$ cat src/rtl/slot_select.sv
// Combinational slot extractor: returns the SlotW-bit slot at idx_i from a packed bus.
module slot_select #(
  parameter int unsigned MaxSlots = 16,
  parameter int unsigned SlotW    = 3
) (
  input  logic [MaxSlots*SlotW-1:0]    seq_i,
  input  logic [$clog2(MaxSlots)-1:0]  idx_i,
  output logic [SlotW-1:0]             slot_o
);

  // Indexed part-select; slot k lives at bits [SlotW*k +: SlotW].
  always_comb begin
    slot_o = seq_i[idx_i*SlotW +: SlotW];
  end

endmodule

$ cat config.mk
export PLATFORM = ihp-sg13g2
export DESIGN_NAME = slot_select
export DESIGN_NICKNAME = d
export VERILOG_FILES = /design/src/rtl/slot_select.sv
export SDC_FILE = /design/constraint.sdc
export NUM_CORES = 1
export LEC_CHECK = 0
export ABC_CLOCK_PERIOD_IN_PS = 900
export BUFFER_PORTS_ARGS = -buffer_cell sg13g2_buf_2
export CELL_PAD_IN_SITES_DETAIL_PLACEMENT = 1
export CELL_PAD_IN_SITES_GLOBAL_PLACEMENT = 1
export CORE_AREA = 17 17 80 83
export DETAILED_ROUTE_END_ITERATION = 12
export DIE_AREA = 0 0 97 100
export PLACE_DENSITY_LB_ADDON = 0.25
export REMOVE_ABC_BUFFERS = 1
export SLEW_MARGIN = 5
export SYNTH_ARGS = -nofsm -noshare
export SYNTH_HDL_FRONTEND = slang
export SYNTH_SLANG_ARGS = --single-unit
$ cat constraint.sdc
create_clock -name vclk -period 0.9
set_input_delay 0.18 -clock vclk [all_inputs]
set_output_delay 0.18 -clock vclk [all_outputs]
set_load 0.01 [all_outputs]
Word-level counts from Yosys, hierarchy flattened
Index checks and enable logic that the tools add are counted.

word-level totals
  output and inout port bits = 3
  word-level logic and storage cells = 2
  register bits after elaboration = 0
  bits of input ports = 52

cells by class
  shift-type cells = 1
  multipliers = 1

operator list
  kind                   number
  $shiftx A48 B7 Y3      1
  $mul A4 B2 Y6 const B  1

Depth between registers and ports, before layout
Gate-level depths: netlist of the first run.

  depth in word-level cells = 2
  gate-level depth with buffers = 5

Worst setup path before layout of the first run
Ideal clock, no wire load.

  path kind = input-to-output
  start point = input port idx_i[2]
  end point = output port slot_o[0]
  path slack = -0.018 ns
  buffers on the path = 2
  arrival time = 0.738 ns
  cell stages on the path = 5
  cells stage by stage = buf_8 -> buf_16 -> mux4_1 -> a22oi_1 -> nand3_1

between the ends
  cells in the longest elaborated chain, start to end = 2

ends and longest elaborated chain
  item               line  text
  from (decl)        7     input logic [$clog2(MaxSlots)-1:0] idx_i,
  $mul A4 B2 Y6      13    slot_o = seq_i[idx_i*SlotW +: SlotW];
  $shiftx A48 B7 Y3  13
  to (decl)          8     output logic [SlotW-1:0] slot_o

No other way between the ends.

Worst setup path in the final report of the first run
Ends and elaborated chain as after synthesis.

==> summary.md, run 1 <==
| Metric | Value |
|---|---|
| Count of clock buffers in the final design | 0 |
| Critical Path Start Type | input pin |
| Chip height | 100 um |
| Total power density per cell area | 187 mW/mm2 |
| Crit share post-route | 1.06 |
| Routed via count | 443 |
| GR Layer Usage Metal4 | 0 |
| Final-report setup violation count | 3 |
| Net switching fraction of the power | 0.302 |
| Crit path capture type | output port |
| Total power of the final layout | 0.243 mW |
| Crit path kind | in2out |
| Pin count of the biggest net entering global routing | 9 |
| I/O pin count | 55 |
| Post-synthesis to final-layout area growth | 94.3% |
| Max capacitance violation total | 0 |
| Core area | roughly 0.0038 mm2 |
| Footprint of the flip-flops and latches | 0 um2 |
| Die width | 97 um |
| Final HPWL from detailed placement | 2.60 mm |
| Violations in the final reports | setup timing |
| Combinational power | 0.243 mW |
| Number of nets with antenna violations after routing | 0 |
| Reported net switching power | 0.0735 mW |
| Metal2 track demand over resource in global routing | 0.112 |
| Number of distinct library cells after synthesis | 9 |
| Tapcell count | 0 |
| Syn Std Cell Area | 670 um2 |
| Die outline area | 0.00970 mm2 |
| WHS | 0.666 ns |
| Static leakage power | approximately 160 nW |
| Complex-gate fraction of the synthesized area | 0.0486 |
| DR vias/cell | 5.03 |
| Slew at the pin closest to its max-slew limit | 0.173 ns |
| Overall routed net length | 2.84 mm |
| Final number of hold-violating endpoints | 0 |
| Amount of wire on Metal3 after detailed routing | 1.09 mm |
| Initial Util | 0.177 |
| Register share of total power | 0 |
| Upper clock frequency limit | 1.04 GHz |
| Count of port buffers added during placement | 55 |
| Hold crit path type | in2out |
| Global-route total usage across every layer | 0.0387 |
| Number of remaining DRC errors | 0 |
| First-pass GRT wire length | 3.97 mm |
| Share of power burned in combinational logic | 0.999 |
| Cts-stage hold buffer count | 0 |
| Worst voltage drop across the vdd grid | 844 uV |
| Power consumed by sequential cells | 0 mW |
| Std cell rows | 16 |
| Fin Setup TNS | -0.137 ns |
| Pins over their fanout limit | 0 |
| Average cell area after synthesis | 22.3 um2 |
| Combinational family with the most area after synthesis | multiplexers |
| Synthesized-area fraction occupied by and/or/nand/nor cells | 0.152 |
| Number of instances in the synthesized netlist | 30 |
| Max transition margin | 0.931 |
| Sequential cell area fraction in the yosys report | 0 |
| Max-slew violation total from the final report | 0 |
| Total overflow reported by the global router | 0 |
| Number of DRC violations after detailed-routing iteration 0 | 17 |
| Post-layout nets | about 140 |
| Number of diodes | 0 |
| Highest-utilization routing layer at the global route stage | Metal2 |
| Design internal power | ~0.17 mW |
| Initial antenna violation count | 0 |
| Arrival time of data at the critical path endpoint | 0.78 ns |
| Share of synthesized area spent on multiplexers | 0.683 |
| Wire length the detailed router placed on Metal2 | roughly 1.7 mm |
| Worst-case setup margin in the final layout | -0.0579 ns |
| Metal3 global-route usage | 0.0520 |
| Unrepaired setup endpoints after global routing | yes |
| Global placement routability congestion | 0.538 |
| Ratio of cells with drive above 1 in the final layout | 0.693 |
| Outcome | finished with violations |
| CP Data Required Time | ~0.72 ns |
| Number of sequential storage elements | 0 |
| XOR/XNOR share of the synthesized area | 0 |
| Wire length on Metal4 | 0 um |
| Warning count from the yosys run | 1 |
| Number of detailed-routing iterations run before antenna repair | 2 |
| Largest Pwr Group | combinational cells |
| Critical Path Fanout Max | 8 |
| Wire length per cell after detailed routing | 32.2 um |
| Via count of the first global-routing pass | between 500 and 600 |
| Minimum clock period after layout | approximately 0.96 ns |
| Instance count along the most critical hold path | 4 |
==> per-layer routing <==
layer,share of wire,vias up
Metal3,0.38,0
Metal5,0,-
Metal2,0.62,179
Metal4,0,0
Metal1,-,264
==> layout make-up <==
cell class | instances | area [um2]
Multi-Input combinational cell | 27 | 599
Fill cell | 285 | 2470
Timing Repair Buffer | 61 | 702
==> metrics by stage <==
| stage | utilization | cells | setup WS, ns | instance area (um2) |
|---|---|---|---|---|
| detailed placement | 0.308 | 87 | -0.282 | 1160 |
| global route | 0.345 | 88 | -0.136 | 1300 |
| finish | 0.345 | 88 | -0.0579 | 1300 |
| global placement | 0.308 | 87 | -0.254 | 1160 |
| floorplan | - | 27 | 0.136 | 591 |
| CTS | 0.343 | 88 | -0.0654 | 1290 |
==> synth_stat cells <==
| cell type | n | area, um2 |
|---|---|---|
| sg13g2_buf_8 | 1 | 23.6 |
| sg13g2_buf_2 | 1 | 9.07 |
| sg13g2_nor2_1 | 1 | 7.26 |
| sg13g2_nor2b_1 | 2 | 18.1 |
| sg13g2_a22oi_1 | 3 | 32.5 |
| sg13g2_nand2_1 | 3 | 21.8 |
| sg13g2_mux4_1 | 12 | 457 |
| sg13g2_nand3_1 | 6 | 54.4 |
| sg13g2_buf_16 | 1 | 45.4 |
==> critical path, stage by stage <==
cell	delay [ns]
sg13g2_buf_16	0.07
sg13g2_mux4_1	0.23
sg13g2_a22oi_1	0.11
sg13g2_nand3_1	0.09
sg13g2_buf_2	0.10
==> power groups by stage <==
stage | clock network, mW | logic, mW | registers [mW]
5_1_grt | 0 | 0.260 | 0
4_1_cts | 0 | 0.244 | 0
3_5_place_dp | 0 | 0.217 | 0
3_3_place_gp | 0 | 0.214 | 0
2_1_floorplan | 0 | 0.0862 | 0
==> worst paths after layout <==
path  startpoint         to
max     idx_i[2]  slot_o[0]
min     idx_i[3]  slot_o[2]
==> timing repair <==
item                       CTS  global route
setup endpoints to repair    3             3
setup buffers                1             0
pin swaps                    5             2
resized for setup           10             2
==> cell usage in the layout, fill, tap and decap left out <==
cell type / n
sg13g2_buf_16: 3
sg13g2_nand2_1: 1
sg13g2_buf_2: 53
sg13g2_nor2b_1: 2
sg13g2_buf_8: 3
sg13g2_nand3_1: 6
sg13g2_a22oi_1: 3
sg13g2_nand2_2: 2
sg13g2_mux4_1: 12
sg13g2_nor2_1: 1
sg13g2_buf_1: 2
==> kinds of logic after synthesis <==
family,after synthesis
buffers and inverters,3
multiplexers,12
AO/OA/AOI/OAI,3
AND/OR/NAND/NOR,12
No activity file was read; power rests on OpenSTA's default activity.
==> run 2: changes to the inputs <==
- ABC_AREA: not set -> 1
- CORE_AREA: 17 17 80 83 -> not set
- CORE_MARGIN: not set -> 20
- CORE_UTILIZATION: not set -> 26
- DIE_AREA: 0 0 97 100 -> not set
==> summary.md, run 2 <==
| Metric | Value |
|---|---|
| Design internal power | 0.177 mW (was 0.170 mW) |
| Global-route total usage across every layer | 0.0524 (was 0.0387) |
| Total power of the final layout | 0.307 mW (was 0.243 mW) |
| Worst voltage drop across the vdd grid | 1780 uV (was 844 uV) |
| Launching element of the worst setup path | idx_i[2] (unchanged) |
| Commonest cells post-synth | sg13g2_nand2_1 (33), sg13g2_nand3_1 (31), sg13g2_nand2b_1 (15) (was sg13g2_mux4_1 (12), sg13g2_nand3_1 (6), sg13g2_a22oi_1 (3), sg13g2_nand2_1 (3), sg13g2_nor2b_1 (2)) |
| WHS | 0.676 ns (was 0.666 ns) |
| Footprint of the flip-flops and latches | 0 um2 (unchanged) |
| Final HPWL from detailed placement | 3.73 mm (was 2.60 mm) |
| Arrival time of data at the critical path endpoint | 0.87 ns (was 0.78 ns) |
| Largest Pwr Group | combinational cells (unchanged) |
| Power consumed by sequential cells | 0 mW |
| Cts-stage hold buffer count | 0 (unchanged) |
| Number of diodes | 0 (unchanged) |
| Hold crit path type | in2out (unchanged) |
| Register share of total power | 0 (about the same) |
| Ratio of cells with drive above 1 in the final layout | 0.441 (was 0.693) |
| Number of sequential storage elements | 0 (unchanged) |
| Crit share post-route | 1.16 (was 1.06) |
| I/O pin count | 55 (unchanged) |
| Share of synthesized area spent on multiplexers | 0 (was 0.683) |
| Total power density per cell area | 169 mW/mm2 (was 187 mW/mm2) |
| Total overflow reported by the global router | 0 (unchanged) |
| Post-layout nets | 240 (was 142) |
| Via count of the first global-routing pass | 1026 (was 534) |
| Worst-case setup margin in the final layout | -0.148 ns (was -0.0579 ns) |
| XOR/XNOR share of the synthesized area | 0 (unchanged) |
| Top sig layer | Metal4 (was Metal3) |
| Amount of wire on Metal3 after detailed routing | 1.98 mm (was 1.09 mm) |
| Overall routed net length | 4.24 mm (was 2.84 mm) |
| Wire length on Metal4 | 23 um (was 0 um) |
| Average cell area after synthesis | 9.45 um2 (was 22.3 um2) |
| Wire length per cell after detailed routing | 22.8 um (was 32.2 um) |
| Critical Path, Cell by Cell | buf_16 -> buf_16 -> inv_16 -> buf_16 -> nand2_2 -> a21oi_2 -> nand2b_1 -> nand3_1 -> nand2_1 -> buf_2 (was buf_16 -> mux4_1 -> a22oi_1 -> nand3_1 -> buf_2) |
| CP Data Required Time | 0.72 ns (about the same) |
| Chip height | 106 um (was 100 um) |
| Complex-gate fraction of the synthesized area | 0.0452 (was 0.0486) |
| Final number of hold-violating endpoints | 0 (unchanged) |
| Max-slew violation total from the final report | 0 (unchanged) |
| Fin Setup TNS | -0.349 ns (was -0.137 ns) |
| Core area | 0.00395 mm2 (was 0.00377 mm2) |
| Post-synthesis to final-layout area growth | 61.6% (was 94.3%) |
| Upper clock frequency limit | 0.954 GHz (was 1.04 GHz) |
| DR vias/cell | 4.88 (was 5.03) |
| Most common cell after layout, fill and taps aside | sg13g2_buf_2 (unchanged) |
| Number of nets with antenna violations after routing | 0 (unchanged) |
| Routed via count | 908 (was 443) |
| Placed Instance Area | 0.00167 mm2 (was 0.00116 mm2) |
| Capturing instance or port of the critical path | slot_o[0] (unchanged) |
| Reported net switching power | 0.129 mW (was 0.0735 mW) |
| Static leakage power | 125 nW (was 157 nW) |
| Critical Path Fanout Max | 7 (was 8) |
| Number of detailed-routing iterations run before antenna repair | 4 (was 2) |
| Slowest Stage Delay on Critical Path | 0.11 ns (was 0.23 ns) |
| Unrepaired setup endpoints after global routing | yes (unchanged) |
| Number of DRC violations after detailed-routing iteration 0 | 26 (was 17) |
| Slew at the pin closest to its max-slew limit | 0.122 ns (was 0.173 ns) |
| Combinational power | 0.307 mW (was 0.243 mW) |
| Std cell rows | 16 (unchanged) |
| Number of distinct library cells after synthesis | 13 (was 9) |
| Combinational family with the most area after synthesis | simple AND/OR/NAND/NOR gates (was multiplexers) |
| CP dominant cell by count | sg13g2_buf_16 |
| Number of instances in the synthesized netlist | 119 (was 30) |
| Outcome | finished with violations (unchanged) |
| Top-area cell type share of the netlist area | 0.250 (was 0.683) |
| Die width | 106 um (was 97 um) |
| Wire length the detailed router placed on Metal2 | 2.24 mm (was 1.75 mm) |
| Slowest cell on the critical path | sg13g2_nand3_1 (was sg13g2_mux4_1) |
| Leading cell types in the layout, fill and taps excluded | sg13g2_buf_2 (57), sg13g2_nand2_1 (32), sg13g2_nand3_1 (31) (was sg13g2_buf_2 (53), sg13g2_mux4_1 (12), sg13g2_nand3_1 (6)) |
| Pins over their fanout limit | 0 (unchanged) |
| Final-report setup violation count | 3 (unchanged) |
| Crit path capture type | output port (unchanged) |
| Count leader, synth | sg13g2_nand2_1 (was sg13g2_mux4_1) |
| Count of port buffers added during placement | 55 (unchanged) |
| Synthesized-area fraction occupied by and/or/nand/nor cells | 0.705 (was 0.152) |
| Critical Path Start Type | input pin (unchanged) |
| Net switching fraction of the power | 0.422 (was 0.302) |
| Worst setup slack after placement | -0.188 ns (was -0.282 ns) |
| CP bufs+invs | 5 (was 2) |
| Dominant cell type by area after synthesis | sg13g2_nand3_1 (was sg13g2_mux4_1) |
| Sequential cell area fraction in the yosys report | 0 (unchanged) |
| First-pass GRT wire length | 6.59 mm (was 3.97 mm) |
| Global placement routability congestion | 0.540 (was 0.538) |
| Initial Util | 0.285 (was 0.177) |
| Max capacitance violation total | 0 (unchanged) |
| Crit path kind | in2out (unchanged) |
| Warning count from the yosys run | 1 (unchanged) |
| Tapcell count | 0 (unchanged) |
| Syn Std Cell Area | 0.00112 mm2 (was 670 um2) |
| Count of clock buffers in the final design | 0 (unchanged) |
| Share of power burned in combinational logic | 1.000 (was 0.999) |
| Violations in the final reports | setup timing (unchanged) |
| Final non-filler cell area | 0.00182 mm2 (was 0.00130 mm2) |
| Cell class contributing the biggest share of worst-path delay | buffers and inverters (was multiplexers) |
| Pin count of the biggest net entering global routing | 9 (unchanged) |
| Number of remaining DRC errors | 0 (unchanged) |
| Initial antenna violation count | 0 (unchanged) |
| Top post-synthesis cells by area | sg13g2_nand3_1 (25%), sg13g2_nand2_1 (21%), sg13g2_nand2b_1 (12%), sg13g2_buf_8 (8.4%), sg13g2_buf_16 (8.1%) (was sg13g2_mux4_1 (68%), sg13g2_nand3_1 (8.1%), sg13g2_buf_16 (6.8%), sg13g2_a22oi_1 (4.9%), sg13g2_buf_8 (3.5%)) |
| Die outline area | 0.0112 mm2 (was 0.00970 mm2) |
| Minimum clock period after layout | 1.05 ns (was 0.958 ns) |
| Total number of cells along the worst setup path | 10 (was 5) |
| Max transition margin | 0.951 (was 0.931) |
run 2: cell count changes after synthesis, sizes merged, moves of 5 or more:
cell,delta
nand2,+38
nand3,+25
nand2b,+15
inv,+15
mux4,-12
a21oi,+5
run 2: layer usage:
layer / up-vias / global-route usage
Metal5: - / 0
Metal4: 0 / 0
Metal1: 508 / -
Metal2: 392 / 0.127
Metal3: 8 / 0.0876
run 2: worst min path at each step:
stage	startpoint	endpoint	slack (ns)	depth (start not counted)
6_report	idx_i[1]	slot_o[2]	0.68	5
5_1_grt	idx_i[3]	slot_o[2]	0.73	5
4_1_cts	idx_i[1]	slot_o[2]	0.68	5
3_5_place_dp	idx_i[1]	slot_o[2]	0.69	5
3_3_place_gp	idx_i[1]	slot_o[2]	0.68	5
2_1_floorplan	idx_i[3]	slot_o[1]	0.45	2
run 2: worst min-delay path: cells and delay by family:
family	cells	cell delay (ns)
buffers and inverters	2	0.16
AND/OR/NAND/NOR	3	0.16
run 2: layout make-up:
cell class                      instances  area (um2)
Fill cell                             344        2130
Inverter                               15         112
Multi-Input combinational cell         98         862
Timing Repair Buffer                   73         844
run 2: repair_timing:
action / in CTS / in global routing
cloned: 0 / 0
endpoints found under the setup margin: 3 / 3
setup buffers: 1 / 0
pin swaps: 5 / 3
resized for setup: 12 / 0
run 2: stage by stage:
step / instances / util
2_1_floorplan: 113 / -
3_3_place_gp: 185 / 0.424
3_5_place_dp: 185 / 0.424
4_1_cts: 186 / 0.460
5_1_grt: 186 / 0.460
6_report: 186 / 0.460
run 2: cells by family (layout without fill, tap and decap cells):
kind of cell	after synthesis	count (layout)
buffers and inverters	21	88
AOI/OAI and AO/OA	5	5
and+or+nand+nor	93	93
run 2: power groups by stage:
stage	combinational, mW	clock [mW]	sequential [mW]
after floorplan	0.105	0	0
after global placement	0.270	0	0
after detailed placement	0.278	0	0
after CTS	0.308	0	0
after global routing	0.338	0	0
==> run 3: changes to the inputs <==
- ABC_AREA: 1 -> 0
- CORE_AREA: not set -> 20 20 83 86
- CORE_MARGIN: 20 -> not set
- CORE_UTILIZATION: 26 -> not set
- DIE_AREA: not set -> 0 0 103 106
- SKIP_LAST_GASP: not set -> 1
==> summary.md, run 3 (synthesis results as in run 1) <==
| Metric | Value |
|---|---|
| Number of nets with antenna violations after routing | 0 (unchanged) |
| Design internal power | 0.170 mW (was 0.177 mW) |
| Pins over their fanout limit | 0 (unchanged) |
| Final non-filler cell area | 0.00131 mm2 (was 0.00182 mm2) |
| Global-route total usage across every layer | 0.0354 (was 0.0524) |
| Largest Pwr Group | combinational cells (unchanged) |
| Reported net switching power | 0.0712 mW (was 0.129 mW) |
| Net switching fraction of the power | 0.295 (was 0.422) |
| Worst voltage drop across the vdd grid | 974 uV (was 1780 uV) |
| Total power of the final layout | 0.242 mW (was 0.307 mW) |
| Worst-case setup margin in the final layout | -0.0968 ns (was -0.148 ns) |
| Via count of the first global-routing pass | 582 (was 1026) |
| WHS | 0.647 ns (was 0.676 ns) |
| Final HPWL from detailed placement | 2.75 mm (was 3.73 mm) |
| DR vias/cell | 5.09 (was 4.88) |
| Minimum clock period after layout | 0.997 ns (was 1.05 ns) |
| I/O pin count | 55 (unchanged) |
| Number of remaining DRC errors | 0 (unchanged) |
| Outcome | finished with violations (unchanged) |
| Slew at the pin closest to its max-slew limit | 0.155 ns (was 0.122 ns) |
| Violations in the final reports | setup timing (unchanged) |
| Initial antenna violation count | 0 (unchanged) |
| Total power density per cell area | 184 mW/mm2 (was 169 mW/mm2) |
| Initial Util | 0.177 (was 0.285) |
| Fin Setup TNS | -0.255 ns (was -0.349 ns) |
| Die outline area | 0.0109 mm2 (was 0.0112 mm2) |
| Crit path capture type | output port (unchanged) |
| Core area | 0.00377 mm2 (was 0.00395 mm2) |
| Footprint of the flip-flops and latches | 0 um2 (unchanged) |
| Number of detailed-routing iterations run before antenna repair | 4 (unchanged) |
| Routed via count | 463 (was 908) |
| Hold crit path type | in2out (unchanged) |
| Leading cell types in the layout, fill and taps excluded | sg13g2_buf_2 (53), sg13g2_mux4_1 (12), sg13g2_nand3_1 (6) (was sg13g2_buf_2 (57), sg13g2_nand2_1 (32), sg13g2_nand3_1 (31)) |
| Count of clock buffers in the final design | 0 (unchanged) |
| Tapcell count | 0 (unchanged) |
| Share of power burned in combinational logic | 0.999 (was 1.000) |
| CP Data Required Time | 0.72 ns (about the same) |
| Post-synthesis to final-layout area growth | 95.9% (was 61.6%) |
| Final instance count without filler cells | 91 (was 186) |
| Final-report setup violation count | 3 (unchanged) |
| Std cell rows | 16 (unchanged) |
| Post-layout nets | 145 (was 240) |
| Chip height | 106 um (about the same) |
| Wire length per cell after detailed routing | 32.1 um (was 22.8 um) |
| Upper clock frequency limit | 1.00 GHz (was 0.954 GHz) |
| Global placement routability congestion | 0.602 (was 0.540) |
| Overall routed net length | 2.92 mm (was 4.24 mm) |
| Static leakage power | 156 nW (was 125 nW) |
| Placed Instance Area | 0.00124 mm2 (was 0.00167 mm2) |
| Number of sequential storage elements | 0 (unchanged) |
| Max capacitance violation total | 0 (unchanged) |
| Crit path kind | in2out (unchanged) |
| Unrepaired setup endpoints after global routing | yes (unchanged) |
| Critical Path Start Type | input pin (unchanged) |
| Crit share post-route | 1.11 (was 1.16) |
| Count of port buffers added during placement | 55 (unchanged) |
| Arrival time of data at the critical path endpoint | 0.82 ns (was 0.87 ns) |
| Filler cell count in the final layout | 287 (was 344) |
| Die width | 103 um (was 106 um) |
| Register share of total power | 0 (about the same) |
| Power consumed by sequential cells | 0 mW |
| Final number of hold-violating endpoints | 0 (unchanged) |
| Max-slew violation total from the final report | 0 (unchanged) |
| Number of DRC violations after detailed-routing iteration 0 | 13 (was 26) |
| First-pass GRT wire length | 4.12 mm (was 6.59 mm) |
| Ratio of cells with drive above 1 in the final layout | 0.681 (was 0.441) |
| # placed instances | 88 (was 185) |
| Critical Path Fanout Max | 7 (unchanged) |
| Pin count of the biggest net entering global routing | 8 (was 9) |
| Total overflow reported by the global router | 0 (unchanged) |
| Combinational power | 0.241 mW (was 0.307 mW) |
| Most common cell after layout, fill and taps aside | sg13g2_buf_2 (unchanged) |
| Number of diodes | 0 (unchanged) |
| Max transition margin | 0.938 (was 0.951) |
## run 3: worst paths after layout
path | from | endpoint | slack (ns) | cells past startpoint
hold / removal | idx_i[1] | slot_o[0] | 0.65 | 4
setup / recovery | idx_i[2] | slot_o[0] | -0.1 | 6
## run 3: cell type report
cell class,count,area [um2],share of cell area
multi-input cells,27,595,0.454
repair buffers,64,717,0.546
## run 3: layer usage
metal	share of wire	track usage	vias to the layer above	wire length (um)
Metal1	-	-	269	-
Metal2	0.55	0.0887	192	1600
Metal3	0.45	0.0573	2	1310
Metal4	0.0051	0	0	15
Metal5	0	0	-	0
## run 3: timing repair
action,4_1_cts,5_1_grt
setup buffers,3,0
gates resized for setup,4,1
hold buffers,0,0
pin swaps,2,3
endpoints found under the setup margin,3,3
## run 3: power by group through the flow
| stage | registers (mW) | logic, mW | clock network [mW] |
|---|---|---|---|
| after floorplan | 0 | 0.0862 | 0 |
| after global placement | 0 | 0.231 | 0 |
| after detailed placement | 0 | 0.234 | 0 |
| after CTS | 0 | 0.246 | 0 |
| after global routing | 0 | 0.260 | 0 |
## run 3: critical path: stages
cell	delay [ns]
sg13g2_buf_16	0.05
sg13g2_buf_16	0.07
sg13g2_mux4_1	0.21
sg13g2_a22oi_1	0.11
sg13g2_nand3_1	0.10
sg13g2_buf_2	0.10
## run 3: metrics by stage
stage               worst slack [ns]  utilization
finish                       -0.0968        0.348
global route                  -0.172        0.348
CTS                           -0.100        0.347
detailed placement            -0.171        0.328
global placement              -0.161        0.328
floorplan                      0.136            -
